This run uses the ASAP7 PDK with modified .lib files. The gates' delay, capacitance and power values were changed, so the results differ from those of the original ASAP7. The other PDK files (.lef, .gds, wire RC) are unchanged.

## src/rtl/pattern_gen_pkg.sv

```systemverilog
// Shared definitions for the pattern data generator and its future checker.
package pattern_gen_pkg;

    typedef enum logic [1:0] {
        MODE_INC   = 2'd0,
        MODE_DEC   = 2'd1,
        MODE_LFSR  = 2'd2,
        MODE_WALK1 = 2'd3
    } mode_e;

    typedef enum logic {
        ST_IDLE = 1'b0,
        ST_RUN  = 1'b1
    } state_e;

    // x^32 + x^22 + x^2 + x + 1, Galois right-shift form
    localparam logic [31:0] DEFAULT_LFSR_POLY = 32'h8020_0003;

endpackage

```

## src/rtl/pattern_data_generator_if.sv

```systemverilog
// Valid/ready stream carrying pattern beats from the generator to the RAM write path.
interface pattern_data_generator_if #(
    parameter int unsigned DATA_W = 32
) ();
    logic              valid;
    logic              ready;
    logic [DATA_W-1:0] data;
    logic              last;

    modport master (output valid, output data, output last, input ready);
    modport slave  (input valid, input data, input last, output ready);
endinterface

```

## src/rtl/pattern_next_value.sv

```systemverilog
// Combinational successor function for every pattern mode.
module pattern_next_value
    import pattern_gen_pkg::*;
#(
    parameter int unsigned       DATA_W    = 32,
    parameter logic [DATA_W-1:0] LFSR_POLY = DATA_W'(DEFAULT_LFSR_POLY)
) (
    input  mode_e             mode,
    input  logic [DATA_W-1:0] cur_value,
    output logic [DATA_W-1:0] next_value
);

    always_comb begin
        next_value = cur_value;
        unique case (mode)
            MODE_INC:   next_value = cur_value + DATA_W'(1);
            MODE_DEC:   next_value = cur_value - DATA_W'(1);
            MODE_LFSR:  next_value = cur_value[0] ? ((cur_value >> 1) ^ LFSR_POLY)
                                                  : (cur_value >> 1);
            MODE_WALK1: next_value = {cur_value[DATA_W-2:0], cur_value[DATA_W-1]};
            default:    next_value = cur_value;
        endcase
    end

endmodule

```

## src/rtl/pattern_data_generator.sv

```systemverilog
// Burst test-data generator: BURST_LEN beats of INC/DEC/LFSR/WALK1 data per start,
// with the pattern register carried over from one burst to the next.
module pattern_data_generator
    import pattern_gen_pkg::*;
#(
    parameter int unsigned       DATA_W    = 32,
    parameter int unsigned       BURST_LEN = 64,
    parameter logic [DATA_W-1:0] LFSR_POLY = DATA_W'(DEFAULT_LFSR_POLY),
    localparam int unsigned      CNT_W     = $clog2(BURST_LEN)
) (
    input  logic                       i_clk,
    input  logic                       i_rst,
    input  logic                       i_start,
    input  logic                       i_abort,
    input  logic [1:0]                 i_mode,
    input  logic                       i_seed_load,
    input  logic [DATA_W-1:0]          i_seed,
    pattern_data_generator_if.master   stream,
    output logic [CNT_W-1:0]           o_count,
    output logic                       o_busy,
    output logic                       o_done
);

    state_e            state_q;
    mode_e             mode_q;
    logic [DATA_W-1:0] data_q;
    logic [CNT_W-1:0]  count_q;
    logic              done_q;

    logic [DATA_W-1:0] next_val;
    logic [DATA_W-1:0] seed_val;
    logic [DATA_W-1:0] start_val;
    logic              running;
    logic              xfer;
    logic              last_beat;

    pattern_next_value #(
        .DATA_W    (DATA_W),
        .LFSR_POLY (LFSR_POLY)
    ) u_next (
        .mode       (mode_q),
        .cur_value  (data_q),
        .next_value (next_val)
    );

    assign running   = (state_q == ST_RUN);
    assign xfer      = running && stream.ready;
    assign last_beat = running && (count_q == CNT_W'(BURST_LEN - 1));

    // Seed is applied before the zero-lockup fix when both happen on the start edge.
    always_comb begin
        seed_val  = i_seed_load ? i_seed : data_q;
        start_val = seed_val;
        if ((mode_e'(i_mode) inside {MODE_LFSR, MODE_WALK1}) && (seed_val == '0)) begin
            start_val = DATA_W'(1);
        end
    end

    always_ff @(posedge i_clk) begin
        if (i_rst) begin
            state_q <= ST_IDLE;
            mode_q  <= MODE_INC;
            data_q  <= '0;
            count_q <= '0;
            done_q  <= 1'b0;
        end else begin
            done_q <= 1'b0;
            unique case (state_q)
                ST_IDLE: begin
                    if (i_start) begin
                        state_q <= ST_RUN;
                        mode_q  <= mode_e'(i_mode);
                        count_q <= '0;
                        data_q  <= start_val;
                    end else if (i_seed_load) begin
                        data_q <= i_seed;
                    end
                end
                ST_RUN: begin
                    if (xfer) begin
                        data_q  <= next_val;
                        count_q <= last_beat ? '0 : count_q + CNT_W'(1);
                    end
                    // Abort wins over completion, so an aborted last beat never pulses done.
                    if (i_abort) begin
                        state_q <= ST_IDLE;
                    end else if (xfer && last_beat) begin
                        state_q <= ST_IDLE;
                        done_q  <= 1'b1;
                    end
                end
                default: state_q <= ST_IDLE;
            endcase
        end
    end

    assign stream.valid = running;
    assign stream.data  = data_q;
    assign stream.last  = last_beat;
    assign o_count      = count_q;
    assign o_busy       = running;
    assign o_done       = done_q;

endmodule

```

## src/flat_wrapper.sv

```systemverilog
// flat-port wrapper written by rule: the top's interface ports become plain ports
module pattern_data_generator_flat import pattern_gen_pkg::*;
#(
    parameter int unsigned       DATA_W    = 32,
    parameter int unsigned       BURST_LEN = 64,
    parameter logic [DATA_W-1:0] LFSR_POLY = DATA_W'(DEFAULT_LFSR_POLY),
    localparam int unsigned      CNT_W     = $clog2(BURST_LEN)
)
  (i_clk, i_rst, i_start, i_abort, i_mode, i_seed_load, i_seed, o_count, o_busy, o_done, stream_valid, stream_data, stream_last, stream_ready);
  pattern_data_generator_if #(.DATA_W(DATA_W)) stream_i ();
  input  logic i_clk;
  input  logic i_rst;
  input  logic i_start;
  input  logic i_abort;
  input  logic [1:0] i_mode;
  input  logic i_seed_load;
  input  logic [DATA_W-1:0] i_seed;
  output logic [CNT_W-1:0] o_count;
  output logic o_busy;
  output logic o_done;
  output wire logic [$bits(stream_i.valid)-1:0] stream_valid;
  output wire logic [$bits(stream_i.data)-1:0] stream_data;
  output wire logic [$bits(stream_i.last)-1:0] stream_last;
  input wire logic [$bits(stream_i.ready)-1:0] stream_ready;
  assign stream_valid = stream_i.valid;
  assign stream_data = stream_i.data;
  assign stream_last = stream_i.last;
  assign stream_i.ready = stream_ready;
  pattern_data_generator #(.DATA_W(DATA_W), .BURST_LEN(BURST_LEN), .LFSR_POLY(LFSR_POLY)) u_core (.i_clk(i_clk), .i_rst(i_rst), .i_start(i_start), .i_abort(i_abort), .i_mode(i_mode), .i_seed_load(i_seed_load), .i_seed(i_seed), .stream(stream_i), .o_count(o_count), .o_busy(o_busy), .o_done(o_done));
endmodule
```

## config.mk

```make
export PLATFORM = asap7
export DESIGN_NAME = pattern_data_generator_flat
export DESIGN_NICKNAME = d
export VERILOG_FILES = /design/src/rtl/pattern_gen_pkg.sv /design/src/rtl/pattern_data_generator_if.sv /design/src/rtl/pattern_next_value.sv /design/src/rtl/pattern_data_generator.sv /design/src/flat_wrapper.sv
export SDC_FILE = /design/constraint.sdc
export NUM_CORES = 1
export LEC_CHECK = 0
export BC_NLDM_LIB_FILES = /design/modified/asap7sc7p5t_AO_RVT_FF_nldm_211120.lib /design/modified/asap7sc7p5t_INVBUF_RVT_FF_nldm_220122.lib /design/modified/asap7sc7p5t_OA_RVT_FF_nldm_211120.lib /design/modified/asap7sc7p5t_SIMPLE_RVT_FF_nldm_211120.lib /design/modified/asap7sc7p5t_SEQ_RVT_FF_nldm_220123.lib
export BUFFER_PORTS_ARGS = -buffer_cell BUFx2_ASAP7_75t_R
export CORE_MARGIN = 1
export CORE_UTILIZATION = 64
export CORNER = BC
export DETAILED_ROUTE_END_ITERATION = 6
export PLACE_DENSITY = 0.86
export SKIP_LAST_GASP = 1
export SYNTH_ARGS = -nofsm -noshare
export SYNTH_HDL_FRONTEND = slang
export SYNTH_HIERARCHICAL = 1
export SYNTH_MINIMUM_KEEP_SIZE = 0
export SYNTH_SLANG_ARGS = --single-unit
```

## constraint.sdc

```tcl
# times in ps, capacitances in fF
create_clock -name i_clk -period 755 [get_ports i_clk]
set_input_delay 151 -clock i_clk [delete_from_list [all_inputs] [get_ports i_clk]]
set_output_delay 151 -clock i_clk [all_outputs]
set_load 5 [all_outputs]
```

## asap7_excerpts/config.mk

```make
# Some lines of asap7/config.mk
# The design's config.mk overrides what is set with ?=.
export DONT_USE_CELLS          = *x1p*_ASAP7* *xp*_ASAP7*
export DONT_USE_CELLS          += SDF* ICG*
export PLACE_DENSITY ?= 0.60
export MIN_ROUTING_LAYER       ?= M2
export MIN_CLK_ROUTING_LAYER   ?= M4
export MAX_ROUTING_LAYER       ?= M7
```

## asap7_excerpts/tech.lef

```lef
# Some lines of asap7/lef/asap7_tech_1x_201209.lef
LAYER M2
  TYPE ROUTING ;
  DIRECTION HORIZONTAL ;
  WIDTH 0.018 ;
  PITCH 0.045 0.036 ;
END M2
LAYER M3
  TYPE ROUTING ;
  DIRECTION VERTICAL ;
  PITCH 0.036 ;
  WIDTH 0.018 ;
END M3
LAYER M4
  TYPE ROUTING ;
  DIRECTION HORIZONTAL ;
  PITCH 0.048 ;
  WIDTH 0.024 ;
END M4
LAYER M5
  TYPE ROUTING ;
  DIRECTION VERTICAL ;
  PITCH 0.048 ;
  WIDTH 0.024 ;
END M5
LAYER M6
  TYPE ROUTING ;
  DIRECTION HORIZONTAL ;
  PITCH 0.064 ;
  WIDTH 0.032 ;
END M6
LAYER M7
  TYPE ROUTING ;
  DIRECTION VERTICAL ;
  PITCH 0.064 ;
  WIDTH 0.032 ;
  TYPE ROUTING ;
  DIRECTION VERTICAL ;
END M7
# Some lines of asap7/lef/asap7sc7p5t_28_R_1x_220121a.lef
SITE asap7sc7p5t
  CLASS CORE ;
  SIZE 0.054 BY 0.270 ;
END asap7sc7p5t
```

## asap7_excerpts/setRC.tcl

```tcl
# Some lines of asap7/setRC.tcl
# kohm/um and fF/um, for estimates until the routed wires are extracted.
set_layer_rc -layer M2 -resistance 4.62311E-02 -capacitance 1.84542E-01
set_layer_rc -layer M3 -resistance 3.63251E-02 -capacitance 1.53955E-01
set_layer_rc -layer M4 -resistance 2.03083E-02 -capacitance 1.89434E-01
set_layer_rc -layer M5 -resistance 1.93005E-02 -capacitance 1.71593E-01
set_layer_rc -layer M6 -resistance 1.18619E-02 -capacitance 1.76146E-01
set_layer_rc -layer M7 -resistance 1.25311E-02 -capacitance 1.47030E-01
set_wire_rc -signal -resistance 3.23151E-02 -capacitance 1.73323E-01
set_wire_rc -clock -resistance 5.13971E-02 -capacitance 1.44549E-01
```

## asap7_excerpts/modified/cells.lib

```liberty
/* modified .lib: these are not the original PDK's values */
/* An excerpt, not the whole library; the values are the modified ones that the flow read. Cells:
   for some kinds of gate, the type with the most instances after synthesis of the first run. It
   also covers part of the worst setup path after layout of the first run. Delay tables are given
   for some arcs of that path, cut to the rows and columns near its slews and loads. Further tables
   are examples, with their first few index points only. Units and nominal conditions, the same in
   each file, are given once. Other cells, attributes and tables are omitted. */
/* /design/modified/asap7sc7p5t_AO_RVT_FF_nldm_211120.lib (modified) */
library (asap7sc7p5t_AO_RVT_FF_nldm_211120) {
  delay_model : table_lookup;
  capacitive_load_unit (1,ff);
  leakage_power_unit : "1pW";
  time_unit : "1ps";
  voltage_unit : "1V";
  input_threshold_pct_fall : 50;
  input_threshold_pct_rise : 50;
  nom_voltage : 0.77;
  output_threshold_pct_fall : 50;
  output_threshold_pct_rise : 50;
  slew_lower_threshold_pct_fall : 10;
  slew_lower_threshold_pct_rise : 10;
  slew_upper_threshold_pct_fall : 90;
  slew_upper_threshold_pct_rise : 90;
  lu_table_template (delay_template_7x7_x1) {
    variable_1 : input_net_transition;
    variable_2 : total_output_net_capacitance;
  }
  cell (AO21x1_ASAP7_75t_R) {
    area : 0.08748;
    leakage_power () {
      value : 85.2957;
    }
    pin (Y) {
      direction : output;
      function : "(A1 * A2) + (B)";
    }
    pin (A1) {
      direction : input;
      capacitance : 0.607608;
    }
    pin (A2) {
      direction : input;
      capacitance : 0.62149;
    }
    pin (B) {
      direction : input;
      capacitance : 0.621774;
    }
  }
  cell (AOI211x1_ASAP7_75t_R) {
    area : 0.17496;
    pin (Y) {
      direction : output;
      function : "(!A1 * !B * !C) + (!A2 * !B * !C)";
      timing () {
        related_pin : "A2";
        timing_sense : negative_unate;
        timing_type : combinational;
        cell_fall (delay_template_7x7_x1) {
          index_1 ("5, 10, 20, 40");
          index_2 ("0.72, 1.44, 2.88");
          values ( \
            "10.5422, 13.3069, 18.6713", \
            "11.744, 14.5908, 19.9052", \
            "14.5133, 17.28, 22.7094", \
            "18.5559, 22.1115, 28.2529" \
          );
        }
      }
    }
    pin (A1) {
      direction : input;
      capacitance : 0.897455;
    }
    pin (A2) {
      direction : input;
      capacitance : 0.97706;
    }
    pin (B) {
      direction : input;
      capacitance : 0.955572;
    }
    pin (C) {
      direction : input;
      capacitance : 1.03849;
    }
  }
}
/* /design/modified/asap7sc7p5t_INVBUF_RVT_FF_nldm_220122.lib (modified) */
library (asap7sc7p5t_INVBUF_RVT_FF_nldm_211120) {
  lu_table_template (delay_template_7x7_x1) {
    variable_1 : input_net_transition;
    variable_2 : total_output_net_capacitance;
  }
  cell (BUFx2_ASAP7_75t_R) {
    area : 0.0729;
    leakage_power () {
      value : 72.1922;
    }
    pin (Y) {
      direction : output;
      function : "A";
    }
    pin (A) {
      direction : input;
      capacitance : 0.68668;
    }
  }
  cell (BUFx3_ASAP7_75t_R) {
    area : 0.08748;
    pin (Y) {
      direction : output;
      function : "A";
      timing () {
        related_pin : "A";
        timing_sense : positive_unate;
        timing_type : combinational;
        cell_fall (delay_template_7x7_x1) {
          index_1 ("80, 160, 320");
          index_2 ("11.52, 23.04");
          values ( \
            "38.1954, 47.4832", \
            "47.919, 57.2634", \
            "62.0095, 71.7258" \
          );
        }
      }
    }
    pin (A) {
      direction : input;
      capacitance : 0.82528;
    }
  }
  cell (INVx1_ASAP7_75t_R) {
    area : 0.04374;
    leakage_power () {
      value : 26.4191;
    }
    pin (Y) {
      direction : output;
      function : "!A";
    }
    pin (A) {
      direction : input;
      capacitance : 0.663205;
    }
  }
  cell (INVx2_ASAP7_75t_R) {
    area : 0.05832;
    pin (Y) {
      direction : output;
      function : "!A";
      timing () {
        related_pin : "A";
        timing_sense : negative_unate;
        timing_type : combinational;
        cell_rise (delay_template_7x7_x1) {
          index_1 ("20, 40, 80");
          index_2 ("23.04, 46.08");
          values ( \
            "38.1598, 68.0532", \
            "45.2477, 75.185", \
            "58.8495, 89.052" \
          );
        }
      }
    }
    pin (A) {
      direction : input;
      capacitance : 1.28084;
    }
  }
}
/* /design/modified/asap7sc7p5t_OA_RVT_FF_nldm_211120.lib (modified) */
library (asap7sc7p5t_OA_RVT_FF_nldm_211120) {
  lu_table_template (delay_template_7x7_x1) {
    variable_1 : input_net_transition;
    variable_2 : total_output_net_capacitance;
  }
  power_lut_template (power_template_7x7_x1) {
    variable_1 : input_transition_time;
    variable_2 : total_output_net_capacitance;
  }
  cell (OA211x2_ASAP7_75t_R) {
    area : 0.11664;
    leakage_power () {
      value : 147.226;
    }
    pin (Y) {
      direction : output;
      function : "(A1 * B * C) + (A2 * B * C)";
      timing () {
        related_pin : "A2";
        timing_sense : positive_unate;
        timing_type : combinational;
        cell_fall (delay_template_7x7_x1) {
          index_1 ("5, 10, 20");
          index_2 ("1.44, 2.88");
          values ( \
            "18.9226, 21.3002", \
            "20.0239, 22.3921", \
            "22.6242, 24.9926" \
          );
        }
      }
      internal_power () {
        related_pin : "C";
        when : "(!A1 * A2 * B)";
        rise_power (power_template_7x7_x1) {
          index_1 ("5, 10, 20");
          index_2 ("1.44, 2.88");
          values ( \
            "0.174147, 0.1787", \
            "0.172532, 0.176931", \
            "0.170528, 0.174244" \
          );
        }
      }
    }
    pin (A1) {
      direction : input;
      capacitance : 0.541166;
    }
    pin (A2) {
      direction : input;
      capacitance : 0.570419;
    }
    pin (B) {
      direction : input;
      capacitance : 0.437017;
    }
    pin (C) {
      direction : input;
      capacitance : 0.447261;
    }
  }
}
/* /design/modified/asap7sc7p5t_SIMPLE_RVT_FF_nldm_211120.lib (modified) */
library (asap7sc7p5t_SIMPLE_RVT_FF_nldm_250407) {
  lu_table_template (delay_template_7x7) {
    variable_1 : input_net_transition;
    variable_2 : total_output_net_capacitance;
  }
  power_lut_template (power_template_7x7) {
    variable_1 : input_transition_time;
    variable_2 : total_output_net_capacitance;
  }
  cell (AND2x2_ASAP7_75t_R) {
    area : 0.08748;
    cell_leakage_power : 152.62;
    leakage_power () {
      value : 152.62;
    }
    pin (Y) {
      direction : output;
      function : "(A * B)";
    }
    pin (A) {
      direction : input;
      capacitance : 0.650356;
    }
    pin (B) {
      direction : input;
      capacitance : 0.663563;
    }
  }
  cell (AND3x1_ASAP7_75t_R) {
    area : 0.08748;
    pin (Y) {
      direction : output;
      function : "(A * B * C)";
      timing () {
        related_pin : "C";
        timing_sense : positive_unate;
        timing_type : combinational;
        cell_rise (delay_template_7x7) {
          index_1 ("20, 40, 80");
          index_2 ("1.44, 2.88, 5.76");
          values ( \
            "18.3699, 22.1665, 28.9719", \
            "19.8999, 23.761, 30.6716", \
            "22.2329, 26.125, 33.0823" \
          );
        }
      }
    }
    pin (A) {
      direction : input;
      capacitance : 0.75132;
    }
    pin (B) {
      direction : input;
      capacitance : 0.704314;
    }
    pin (C) {
      direction : input;
      capacitance : 0.74223;
    }
  }
  cell (NAND2x1_ASAP7_75t_R) {
    area : 0.08748;
    cell_leakage_power : 59.8787;
    leakage_power () {
      value : 59.8787;
    }
    pin (Y) {
      direction : output;
      function : "(!A) + (!B)";
      timing () {
        related_pin : "A";
        timing_sense : negative_unate;
        timing_type : combinational;
        cell_rise (delay_template_7x7) {
          index_1 ("20, 40");
          index_2 ("2.88, 5.76");
          values ( \
            "23.2674, 32.8004", \
            "30.8508, 41.5276" \
          );
        }
      }
      internal_power () {
        related_pin : "B";
        rise_power (power_template_7x7) {
          index_1 ("5, 10");
          index_2 ("0.72, 1.44, 2.88");
          values ( \
            "0.168345, 0.184055, 0.19843", \
            "0.15354, 0.167171, 0.183025" \
          );
        }
      }
    }
    pin (A) {
      direction : input;
      capacitance : 1.23004;
    }
    pin (B) {
      direction : input;
      capacitance : 1.23183;
    }
  }
  cell (NOR2x1_ASAP7_75t_R) {
    area : 0.08748;
    cell_leakage_power : 62.3871;
    leakage_power () {
      value : 62.3871;
    }
    pin (Y) {
      direction : output;
      function : "(!A * !B)";
      timing () {
        related_pin : "A";
        timing_sense : negative_unate;
        timing_type : combinational;
        cell_rise (delay_template_7x7) {
          index_1 ("5, 10, 20");
          index_2 ("0.72, 1.44, 2.88");
          values ( \
            "5.83477, 7.45926, 10.6366", \
            "6.88282, 8.55916, 11.7524", \
            "8.23304, 10.2317, 13.7799" \
          );
        }
      }
    }
    pin (A) {
      direction : input;
      capacitance : 1.26375;
    }
    pin (B) {
      direction : input;
      capacitance : 1.28086;
    }
  }
  cell (OR3x2_ASAP7_75t_R) {
    area : 0.10206;
    pin (Y) {
      direction : output;
      function : "(A) + (B) + (C)";
      timing () {
        related_pin : "A";
        timing_sense : positive_unate;
        timing_type : combinational;
        cell_fall (delay_template_7x7) {
          index_1 ("5, 10, 20");
          index_2 ("1.44, 2.88");
          values ( \
            "28.421, 32.0718", \
            "29.9452, 33.5846", \
            "33.5085, 37.1401" \
          );
        }
      }
    }
    pin (A) {
      direction : input;
      capacitance : 0.949128;
    }
    pin (B) {
      direction : input;
      capacitance : 0.889044;
    }
    pin (C) {
      direction : input;
      capacitance : 0.932942;
    }
  }
  cell (OR4x1_ASAP7_75t_R) {
    area : 0.10206;
    cell_leakage_power : 101.752;
    leakage_power () {
      value : 101.752;
    }
    pin (Y) {
      direction : output;
      function : "(A) + (B) + (C) + (D)";
    }
    pin (A) {
      direction : input;
      capacitance : 0.952549;
    }
    pin (B) {
      direction : input;
      capacitance : 0.889785;
    }
    pin (C) {
      direction : input;
      capacitance : 0.887884;
    }
    pin (D) {
      direction : input;
      capacitance : 0.914142;
    }
  }
  cell (XNOR2x2_ASAP7_75t_R) {
    area : 0.16038;
    cell_leakage_power : 117.317;
    leakage_power () {
      value : 117.317;
    }
    pin (Y) {
      direction : output;
      function : "(A * B) + (!A * !B)";
      timing () {
        related_pin : "A";
        timing_sense : non_unate;
        timing_type : combinational;
        cell_rise (delay_template_7x7) {
          index_1 ("5, 10");
          index_2 ("1.44, 2.88, 5.76");
          values ( \
            "25.9191, 28.7534, 33.8419", \
            "27.3634, 30.2044, 35.2878" \
          );
        }
      }
    }
    pin (A) {
      direction : input;
      capacitance : 1.11471;
    }
    pin (B) {
      direction : input;
      capacitance : 1.04477;
    }
  }
}
/* /design/modified/asap7sc7p5t_SEQ_RVT_FF_nldm_220123.lib (modified) */
library (asap7sc7p5t_SEQ_RVT_FF_nldm_220123) {
  lu_table_template (delay_template_7x7) {
    variable_1 : input_net_transition;
    variable_2 : total_output_net_capacitance;
  }
  power_lut_template (passive_power_template_7x1) {
    variable_1 : input_transition_time;
  }
  cell (DFFHQNx1_ASAP7_75t_R) {
    area : 0.2916;
    leakage_power () {
      value : 123.572;
    }
    pin (QN) {
      direction : output;
      function : "IQN";
      timing () {
        related_pin : "CLK";
        timing_sense : non_unate;
        timing_type : rising_edge;
        cell_fall (delay_template_7x7) {
          index_1 ("10, 20, 40, 80");
          index_2 ("1.44, 2.88");
          values ( \
            "56.722, 65.5044", \
            "60.8503, 69.6234", \
            "66.8105, 75.5817", \
            "74.6749, 83.4412" \
          );
        }
      }
    }
    pin (CLK) {
      direction : input;
      capacitance : 0.668173;
      internal_power () {
        when : "(!D * !QN)";
        fall_power (passive_power_template_7x1) {
          index_1 ("5, 10");
          values ( \
            "0.620447, 0.615439" \
          );
        }
      }
    }
    pin (D) {
      direction : input;
      capacitance : 0.795328;
    }
    ff (IQN,IQNN) {
      clocked_on : "CLK";
      next_state : "!D";
    }
  }
}
```

(results with the modified .lib)
Use of the excerpt's cells after synthesis of the first run:

Cells by type
* INVx1: count 95, total area 4.155 µm²
* OA211x2: count 83, total area 9.681 µm²
* NAND2x1: count 77, total area 6.736 µm²
* AO21x1: count 76, total area 6.648 µm²
* BUFx2: count 66, total area 4.811 µm²
* AND2x2: count 45, total area 3.937 µm²
* NOR2x1: count 45, total area 3.937 µm²
* DFFHQNx1: count 42, total area 12.247 µm²
* OR4x1: count 30, total area 3.062 µm²
* XNOR2x2: count 29, total area 4.651 µm²
* AND3x1: count 27, total area 2.362 µm²
* BUFx3: count 17, total area 1.487 µm²
* AOI211x1: count 8, total area 1.400 µm²
* OR3x2: count 3, total area 0.306 µm²
* INVx2: count 2, total area 0.117 µm²
* types not in the excerpt (29): count 222, total area 27.950 µm²
* all cells: count 867, total area 93.487 µm²

Worst setup path after layout of the first run, arc by arc:

Loads are pin plus wire capacitance. Wire resistance can move a delay away from a plain table lookup.

* kind: register -> register
* clock arrival at the launching flip-flop: 46.9 ps

Arc by arc
* DFFHQNx1: timing arc CLK->QN, edges rise->fall, input wire delay 0.0 ps, input transition 25.1 ps, fanout 2, load capacitance 2.60 fF, cell delay 69.4 ps, arrival at the output 116.3 ps
* INVx2: timing arc A->Y, edges fall->rise, input wire delay 0.1 ps, input transition 36.0 ps, fanout 30, load capacitance 29.36 fF, cell delay 46.2 ps, arrival at the output 162.7 ps
* INVx1: timing arc A->Y, edges rise->fall, input wire delay 5.4 ps, input transition 100.3 ps, fanout 35, load capacitance 31.34 fF, cell delay 101.9 ps, arrival at the output 270.0 ps
* BUFx3: timing arc A->Y, edges fall->fall, input wire delay 8.0 ps, input transition 175.5 ps, fanout 22, load capacitance 20.74 fF, cell delay 55.8 ps, arrival at the output 333.8 ps
* OR3x1: timing arc B->Y, edges fall->fall, input wire delay 1.5 ps, input transition 43.2 ps, fanout 3, load capacitance 3.09 fF, cell delay 42.4 ps, arrival at the output 377.7 ps
* NAND2x1: timing arc A->Y, edges fall->rise, input wire delay 0.3 ps, input transition 27.2 ps, fanout 4, load capacitance 3.22 fF, cell delay 27.0 ps, arrival at the output 405.0 ps
* AND3x1: timing arc C->Y, edges rise->rise, input wire delay 0.4 ps, input transition 34.3 ps, fanout 2, load capacitance 1.73 fF, cell delay 20.2 ps, arrival at the output 425.6 ps
* AOI211x1: timing arc A2->Y, edges rise->fall, input wire delay 0.0 ps, input transition 13.1 ps, fanout 1, load capacitance 0.99 fF, cell delay 13.7 ps, arrival at the output 439.3 ps
* OR3x2: timing arc A->Y, edges fall->fall, input wire delay 0.1 ps, input transition 17.5 ps, fanout 1, load capacitance 1.56 fF, cell delay 32.9 ps, arrival at the output 472.3 ps
* AO21x1: timing arc A1->Y, edges fall->fall, input wire delay 0.2 ps, input transition 13.0 ps, fanout 1, load capacitance 0.72 fF, cell delay 15.1 ps, arrival at the output 487.6 ps
* OA211x2: timing arc A2->Y, edges fall->fall, input wire delay 0.1 ps, input transition 8.8 ps, fanout 1, load capacitance 0.90 fF, cell delay 18.9 ps, arrival at the output 506.6 ps

* arrival time: 506.6 ps
* data required time: 801.6 ps
* path slack: 295.0 ps

(results with the modified .lib)
==> results of run 1 <==
[registers in the layout (all words and copies together) (netlist names)]
| signal | count |
|---|---|
| u_core/stream.data | 32 |
| u_core/o_count | 6 |
| u_core/mode_q | 2 |
| u_core/o_busy | 1 |
| u_core/o_done | 1 |
[cell type report]
class	instances	area, sq um	area share, %
clock inverter	3	0.525	0.546
clock buffer	5	0.510	0.530
sequential	42	12.2	12.7
inverter	98	4.39	4.56
timing repair buffer	86	6.34	6.59
multi-input combinational	637	69.6	72.4
tap	88	2.57	2.67
[per-layer routing]
metal	part of all wire, %	wire (microns)
M7	0	0
M6	0	0
M5	2.0	47
M4	14	312
M3	49	1120
M2	35	808
[metrics by stage]
stage                     std cells  hold WS, ps
final                           959         66.3
after global routing            959         68.8
after CTS                       959         65.9
after detailed placement        951         64.5
after global placement          951         64.0
after floorplan                 867         61.1
[worst paths after layout]
kind,endpoint,slack [ps],depth (start not counted)
worst max-delay path,u_core/stream.data[27]$_SDFFE_PP0P_,295,10
worst min-delay path,u_core/o_count[3]$_SDFFE_PP0P_,66,1
worst max register to register,u_core/stream.data[27]$_SDFFE_PP0P_,295,10
worst min register to register,u_core/o_count[3]$_SDFFE_PP0P_,66,1
[Yosys cell counts, drive strengths merged, types with 8 or more instances]
library cell	count
NOR2	45
AND4	17
AO221	9
AND5	9
AO211	8
AO21	76
NAND3	8
OR4	31
OR3	31
OR5	9
OA21	35
AO32	10
AOI21	17
OR2	16
AND2	45
BUF	90
XNOR2	30
AND3	27
OA211	83
XOR2	11
INV	98
AOI211	8
DFFHQN	42
NAND2	77
[power by group]
group,leakage (nW),switching (mW),internal [mW]
sequential,5.56,0.00763,0.0785
clock,0.559,0.0411,0.0182
combinational,66.7,0.139,0.0898
total,72.9,0.188,0.187
[cells in the final DEF, fill, tap and decap left out, types with 6 or more instances in the layout]
cell type,instances
AND2x2,45
AND3x1,27
AND4x1,17
AND5x1,9
AO211x2,8
AO21x1,76
AO221x1,9
AO31x2,6
AO32x1,9
AOI211x1,8
AOI21x1,17
BUFx2,81
DFFHQNx1,42
INVx1,92
NAND2x1,77
NAND3x1,8
NOR2x1,45
OA211x2,83
OA21x2,35
OR2x2,16
OR3x1,28
OR4x1,30
OR5x1,9
XNOR2x2,29
XOR2x2,11
[cell families (layout without fill, tap and decap cells)]
kind of cell / Yosys count / after routing
XOR/XNOR: 41 / 41
AND/OR/NAND/NOR: 317 / 317
flip-flops: 42 / 42
AO/OA/AOI/OAI: 279 / 279
buffers and inverters: 188 / 192
==> summary.txt, run 1 <==
STA
  • Actual slew at the worst max-slew pin: 202 ps
  • Share of the clock period used by the worst path after layout: 60.9%
  • Hold violation count in the final report: 0
  • Total of endpoints with negative setup slack in the final report: 0
  • Maximum operating frequency: 2170 MHz
  • Worst-case setup margin in the final layout: 295 ps
  • Max-slew violation count: 0
  • Setup repair after global routing missed its margin: false
  • Tightest slew margin relative to the limit: 36.9%
  • Final critical-path required period: 460 ps
  • Maximum clock skew at final layout: 5.10 ps
  • Sum Neg Setup Slack: 0 ps

Finish
  • Synth-to-layout area growth: 2.92%
  • Design Area, Final: 96.2 sq um
  • Fraction of layout instances using a drive strength above 1: 40.2%
  • Diodes inserted: 0
  • Utilization of the core after routing: 67.3%
  • Filler Cell Count: 815
  • Total Nets Final: 910

Placed design
  • Placed inst area: 95.2 sq um
  • Count of input and output buffers: 81
  • Setup slack at placement: 299 ps
  • Estimated wirelength of the detail-placed design: 1640 microns
  • Weighted congestion reported at the end of routability-driven placement: 0.589

Critical path
  • Category of cells accounting for the largest share of critical-path delay: buffers and inverters
  • R2R Path Start: u_core/mode_q[0]$_SDFFE_PP0P_
  • Crit path DAT: 507 ps
  • Category of the most critical setup path: register to register
  • Kind of end point of the critical path: register
  • Critical path buffers and inverters: 3
  • Longest individual stage delay on the worst path: 102 ps
  • Cell chain of the critical path: INVx2 > INVx1 > BUFx3 > OR3x1 > NAND2x1 > AND3x1 > AOI211x1 > OR3x2 > AO21x1 > OA211x2
  • Cell type of the slowest stage on the worst timing path: INVx1
  • Largest fanout of any net on the critical path: 35
  • Launching element of the worst setup path: u_core/mode_q[0]$_SDFFE_PP0P_
  • Kind of launch point of the worst setup path: register
  • Data required time of the critical path: 802 ps

Clock tree
  • Number of buffers created by CTS: 5
  • TritonCTS clock tree: done
  • CTS resizes: 0
  • H-tree depth: 2
  • Post-CTS setup-driven buffer insertion count: 0
  • Skew-Pair Late Insertion Delay: 48 ps
  • Number of sinks on the clock net: 42
  • Clock slew at the register clock pins of the worst setup and hold paths: 26 ps
  • Buffer type at the clock tree root: BUFx4
  • Maximum buffer depth of the clock tree: 2
  • Number of buffers inserted by hold repair at cts: 0

Worst hold path
  • Source of the worst hold timing path: u_core/o_count[3]$_SDFFE_PP0P_
  • Class of the worst hold path: register to register

Drt
  • Average via count per standard cell: 8.59
  • Detailed-route via count: 8234
  • Post-route DRC: 0
  • Routed WL per cell: 2.39 microns
  • Pre-Repair DR Iteration Count: 4
  • Number of violations reported at the end of detailed-routing iteration 0: 324
  • Post-route ant nets: 0
  • Final Routed Wirelength: 2290 microns

Synthesis
  • Post-synthesis register bit count: 42
  • Synth top area share: 13.1%
  • Post-synth top area cell: DFFHQNx1
  • Synthesized-area fraction occupied by xor and xnor cells: 7.05%
  • Asr flop ratio synth: 0%
  • Register area share after synthesis: 13.1%
  • Avg Synthesized Cell Area: 0.108 sq um
  • Synth unique cells: 44
  • Largest family of logic cells by synthesized area: compound AO/OA/AOI/OAI gates
  • Syn Inst Count: 867
  • Warnings, synthesis: 34
  • Area fraction in and, or, nand and nor cells after synthesis: 31.8%
  • Post-synthesis net count: 907
  • Largest cells by area after synthesis: DFFHQNx1 (13%), OA211x2 (10%), NAND2x1 (7.2%)
  • Synth Cell Area: 93.5 sq um
  • Dominant register cell in the synthesized netlist: DFFHQNx1
  • Adder-Cell Fraction of Synth Area: 0%
  • Compound-Gate Fraction of Synth Area: 35.6%

Floorplanning
  • Initial core utilization: 65.3%
  • Die area: 198 sq um
  • Core area: 143 sq um
  • Horizontal extent of the die: 14.1 microns
  • I/O pin count: 82
  • Height of the chip: 14.1 microns
  • Number of placement rows: 44

Power
  • Leakage component of the power: 72.9 nW
  • Power, Total: 0.375 mW
  • Cell area power density: 3890 nW/um^2
  • Worst supply voltage drop on vdd: 1370 uV

GRT
  • Layer with the highest usage after global routing: M2
  • Wire length of the first global-routing pass: 3580 microns
  • Total overflow reported by the global router: 0
  • Pin count of the biggest net entering global routing: 60
  • Global router's overall resource usage: 13.8%
  • M2 track demand over resource in global routing: 33.1%
  • Via count of the first global-routing pass: 7135
  • Global-route track usage on M3: 28.0%
  • M4 demand-to-capacity share in global routing: 2.77%

Flow run
  • Max-Cap Viols: 0

Outcome
  • Result of the run: completed
No activity file was read; power rests on OpenSTA's default activity.
==> run 2: changes to the inputs <==
Settings changed: CORE_UTILIZATION 64 to 61, PLACE_DENSITY 0.86 to 0.82.
Clock period 755 ps to 475 ps, I/O delays scaled along.
(results with the modified .lib)
==> run 2 against run 1 <==
Compared with the run above:
- hold slack worse by 8.8 ps
- clock skew is 0.92 ps lower
- via count is 0.19% higher
- sequential power is 60% higher
- cell area is 0.30% higher
- core utilization is 2.7 points lower
- global-route usage is 1.2 points lower
- highest routed layer unchanged
- cell count is 0.63% higher
- die area is 4.2% higher
- critical path depth is 1 lower
- sequential cell count stayed put
- largest cell class unchanged
- maximum frequency is 23% higher
==> summary.txt, run 2 (synthesized netlist as in run 1, its figures left out) <==
Power
  • Worst supply voltage drop on vdd: 2290 uV
  • Power, Total: 0.588 mW
  • Leakage component of the power: 73.3 nW
  • Cell area power density: 6090 nW/um^2

Worst hold path
  • Source of the worst hold timing path: i_seed[7]
  • Worst Hold Path Cells: 2
  • Hold Path End: u_core/stream.data[7]$_SDFFE_PP0P_
  • Class of the worst hold path: input pin to register

Clock tree
  • Number of buffers created by CTS: 5
  • Skew-Pair Late Insertion Delay: 47 ps
  • CTS resizes: 0
  • Clock slew at the register clock pins of the worst setup and hold paths: 24 ps
  • Number of sinks on the clock net: 42
  • Post-CTS setup-driven buffer insertion count: 0
  • TritonCTS clock tree: done
  • Number of buffers inserted by hold repair at cts: 0
  • Buffer type at the clock tree root: BUFx4
  • H-tree depth: 2
  • Maximum buffer depth of the clock tree: 2

Drt
  • M3 wire len: 1090 microns
  • Post-route DRC: 0
  • Routed WL per cell: 2.33 microns
  • Post-route ant nets: 0
  • Final Routed Wirelength: 2250 microns
  • Wire length on M4: 276 microns
  • Number of violations reported at the end of detailed-routing iteration 0: 406
  • Average via count per standard cell: 8.55
  • Wire length on M2: 836 microns
  • Detailed-route via count: 8250
  • Pre-Repair DR Iteration Count: 4
  • Top layer reached by signal wires: M5

STA
  • Worst slack on hold paths: 57.5 ps
  • Setup repair after global routing missed its margin: false
  • Max-slew violation count: 0
  • Total of endpoints with negative setup slack in the final report: 0
  • Maximum operating frequency: 2680 MHz
  • Sum Neg Setup Slack: 0 ps
  • Tightest slew margin relative to the limit: 31.1%
  • Share of the clock period used by the worst path after layout: 78.4%
  • Actual slew at the worst max-slew pin: 221 ps
  • Maximum clock skew at final layout: 4.18 ps
  • Final critical-path required period: 373 ps
  • Hold violation count in the final report: 0

GRT
  • Via count of the first global-routing pass: 6996
  • Total overflow reported by the global router: 0
  • Wire length of the first global-routing pass: 3490 microns
  • Pin count of the biggest net entering global routing: 87
  • Global router's overall resource usage: 12.6%

Placed design
  • Estimated wirelength of the detail-placed design: 1610 microns
  • Count of input and output buffers: 81
  • Placed inst area: 95.8 sq um
  • Weighted congestion reported at the end of routability-driven placement: 0.600

Outcome
  • Result of the run: completed

Finish
  • Most common library cell in the layout ignoring fill and taps: INVx1
  • Fraction of layout instances using a drive strength above 1: 40.3%
  • Synth-to-layout area growth: 3.23%
  • Number of flip-flops in the largest register: 32
  • Commonest cells after routing, fill and taps aside: INVx1 (93), OA211x2 (83), BUFx2 (81)
  • Total Nets Final: 914
  • Diodes inserted: 0
  • Design Area, Final: 96.5 sq um

Critical path
  • Largest fanout of any net on the critical path: 86
  • Kind of end point of the critical path: register
  • R2R Path Start: u_core/mode_q[0]$_SDFFE_PP0P_
  • Kind of launch point of the worst setup path: register
  • Category of the most critical setup path: register to register
  • Crit path DAT: 408 ps
  • Data required time of the critical path: 510 ps
  • Slack of the worst reg-to-reg path: 102 ps
  • Cells on worst reg2reg path: 9
  • Endpoint of the worst register-to-register path: u_core/stream.data[29]$_SDFFE_PP0P_

Floorplanning
  • Number of placement rows: 45
  • I/O pin count: 82
  • Height of the chip: 14.4 microns
  • Initial core utilization: 62.5%
  • Die area: 207 sq um
  • Core area: 150 sq um
  • Horizontal extent of the die: 14.4 microns

Flow run
  • Max-Cap Viols: 0
run 2: report_power, final:
group / internal, mW / leakage (nW) / switching, mW
registers: 0.125 / 5.56 / 0.0134
logic: 0.145 / 67.2 / 0.220
clock network: 0.0260 / 0.448 / 0.0580
run 2: how the worst max path moves through the flow:
stage / startpoint / end / cells after the start
final: u_core/mode_q[0]$_SDFFE_PP0P_ / u_core/stream.data[29]$_SDFFE_PP0P_ / 9
after global routing: u_core/o_count[0]$_SDFFE_PP0P_ / stream_last / 4
after CTS: u_core/o_count[0]$_SDFFE_PP0P_ / stream_last / 4
after detailed placement: u_core/stream.data[15]$_SDFFE_PP0P_ / u_core/stream.data[31]$_SDFFE_PP0P_ / 9
after global placement: u_core/stream.data[15]$_SDFFE_PP0P_ / u_core/stream.data[31]$_SDFFE_PP0P_ / 9
after floorplan: u_core/stream.data[7]$_SDFFE_PP0P_ / u_core/stream.data[31]$_SDFFE_PP0P_ / 10
run 2: area by class of cell:
type / instances / area, sq um
multi-input cells: 637 / 69.6
fillers: 888 / 53.1
flip-flops and latches: 42 / 12.2
repair buffers: 90 / 6.87
inverters: 98 / 4.39
well taps: 90 / 2.62
clock buffers: 5 / 0.510
clock inverters: 3 / 0.233
run 2: layer usage:
| metal | GRT usage [%] | vias to the layer above |
|---|---|---|
| M7 | 0 | - |
| M6 | 0 | 0 |
| M5 | 2.33 | 0 |
| M4 | 1.46 | 61 |
| M3 | 25.4 | 697 |
| M2 | 31.5 | 4396 |
| M1 | - | 3096 |
run 2: critical path: stages (launching register included):
cell	delay, ps
DFFHQNx1	71
INVx2	13
BUFx6f	22
NAND2x1	77
AOI21x1	15
AO221x1	38
NAND3x1	21
AO211x2	22
AO21x1	11
OA211x2	16
run 2: stage by stage:
stage               std cells  worst slack, ps  utilization (%)
floorplan                 867              149                -
global placement          957              127             64.0
detailed placement        957              128             64.0
CTS                       965              119             64.5
global route              965              111             64.5
finish                    965              102             64.5
==> run 3: changes to the inputs <==
Clock period 475 ps to 370 ps, I/O delays scaled along.
(results with the modified .lib)
==> run 3 against run 2 <==
Compared with the run above:
- via count is 2.8% higher
- total power is 33% higher
- sequential cell count stayed put
- cell count is 3.3% higher
- routed wire length is 6.5% higher
==> summary.txt, run 3 (synthesized netlist as in run 1, its figures left out) <==
Floorplanning
  • Horizontal extent of the die: 14.4 microns
  • Height of the chip: 14.4 microns
  • Die area: 207 sq um
  • I/O pin count: 82
  • Core area: 150 sq um
  • Number of placement rows: 45
  • Initial core utilization: 62.5%

Critical path
  • Category of cells accounting for the largest share of critical-path delay: simple AND/OR/NAND/NOR gates
  • Largest fanout of any net on the critical path: 8
  • Critical path buffers and inverters: 1
  • Cell chain of the critical path: OR5x1 > OR2x2 > NOR2x1 > BUFx2
  • Data required time of the critical path: 296 ps
  • Crit path DAT: 266 ps
  • Slack of the worst reg-to-reg path: 31 ps
  • Longest individual stage delay on the worst path: 93 ps
  • Category of the most critical setup path: register to primary output
  • Kind of launch point of the worst setup path: register
  • Cell type of the slowest stage on the worst timing path: DFFHQNx1
  • Kind of end point of the critical path: primary output

Clock tree
  • TritonCTS clock tree: done
  • CTS resizes: 0
  • H-tree depth: 2
  • Skew-Pair Late Insertion Delay: 47 ps
  • Maximum buffer depth of the clock tree: 2
  • Number of buffers inserted by hold repair at cts: 0
  • Number of sinks on the clock net: 42
  • Buffer type at the clock tree root: BUFx4
  • Post-CTS setup-driven buffer insertion count: 0
  • Number of buffers created by CTS: 5
  • Clock slew at the register clock pins of the worst setup and hold paths: 25 ps

Drt
  • Average via count per standard cell: 8.51
  • Routed WL per cell: 2.40 microns
  • Post-route DRC: 0
  • Post-route ant nets: 0
  • Detailed-route via count: 8484
  • Number of violations reported at the end of detailed-routing iteration 0: 361
  • Final Routed Wirelength: 2390 microns
  • Pre-Repair DR Iteration Count: 4

STA
  • Final critical-path required period: 340 ps
  • Maximum clock skew at final layout: 3.89 ps
  • Sum Neg Setup Slack: 0 ps
  • Worst-case setup margin in the final layout: 30.0 ps
  • Setup repair after global routing missed its margin: false
  • Hold violation count in the final report: 0
  • Total of endpoints with negative setup slack in the final report: 0
  • Share of the clock period used by the worst path after layout: 91.9%
  • Actual slew at the worst max-slew pin: 181 ps
  • Worst slack on hold paths: 35.5 ps
  • Tightest slew margin relative to the limit: 43.6%
  • Maximum operating frequency: 2940 MHz
  • Max-slew violation count: 0

Finish
  • Sequential standard cell area: 12.2 sq um
  • Diodes inserted: 0
  • Number of standard cells in the layout, taps in and fillers out: 997
  • Filler Cell Count: 854
  • Commonest cells after routing, fill and taps aside: INVx1 (92), OA211x2 (83), BUFx2 (81)
  • Total Nets Final: 946
  • Multi-input logic area: 69.6 sq um
  • Number of flip-flops in the largest register: 32
  • Most common library cell in the layout ignoring fill and taps: INVx1
  • Fraction of layout instances using a drive strength above 1: 42.6%
  • Synth-to-layout area growth: 6.60%

Placed design
  • Setup slack at placement: 48.0 ps
  • Estimated wirelength of the detail-placed design: 1760 microns
  • Weighted congestion reported at the end of routability-driven placement: 0.618
  • Number of placed instances with taps included: 989
  • Count of input and output buffers: 81

Power
  • Leakage component of the power: 75.4 nW
  • Power, Total: 0.783 mW
  • Worst supply voltage drop on vdd: 2650 uV
  • Cell area power density: 7860 nW/um^2

GRT
  • Via count of the first global-routing pass: 7302
  • Wire length of the first global-routing pass: 3690 microns
  • Pin count of the biggest net entering global routing: 77
  • Total overflow reported by the global router: 0
  • Global router's overall resource usage: 13.5%

Flow run
  • Max-Cap Viols: 0

Worst hold path
  • Class of the worst hold path: input pin to register

Outcome
  • Result of the run: completed
[run 3: report_power, final]
group | switching [mW] | leakage, nW | internal, mW
Combinational | 0.291 | 69.3 | 0.195
Clock | 0.0832 | 0.559 | 0.0373
Sequential | 0.0170 | 5.56 | 0.160
[run 3: metal layers]
metal | GRT usage, % | vias to the layer above | wire (microns)
M1 | - | 3160 | -
M2 | 32.3 | 4509 | 840
M3 | 27.4 | 763 | 1170
M4 | 3.30 | 52 | 338
M5 | 2.27 | 0 | 46
M6 | 0 | 0 | 0
M7 | 0 | - | 0
[run 3: path summary, 6_finish.rpt]
kind / from / to / cells past startpoint
worst min-delay path: i_seed[7] / u_core/stream.data[7]$_SDFFE_PP0P_ / 2
worst max register to register: u_core/mode_q[1]$_SDFFE_PP0P_ / u_core/stream.data[28]$_SDFFE_PP0P_ / 9
worst min register to register: u_core/o_count[4]$_SDFFE_PP0P_ / u_core/o_count[4]$_SDFFE_PP0P_ / 2
worst max-delay path: u_core/o_count[0]$_SDFFE_PP0P_ / stream_last / 4
[run 3: metrics by stage]
step | utilization [%] | cell area, sq um
2_1_floorplan | - | 93.5
3_3_place_gp | 65.9 | 98.6
3_5_place_dp | 65.9 | 98.6
4_1_cts | 66.6 | 99.7
5_1_grt | 66.6 | 99.7
6_report | 66.6 | 99.7
[run 3: layout make-up]
cell class                 count  area share [%]
clock buffer                   5           0.512
multi-input combinational    637            69.9
clock inverter                 3           0.527
tap                           90            2.63
timing repair buffer         122            9.76
sequential                    42            12.3
inverter                      98            4.40
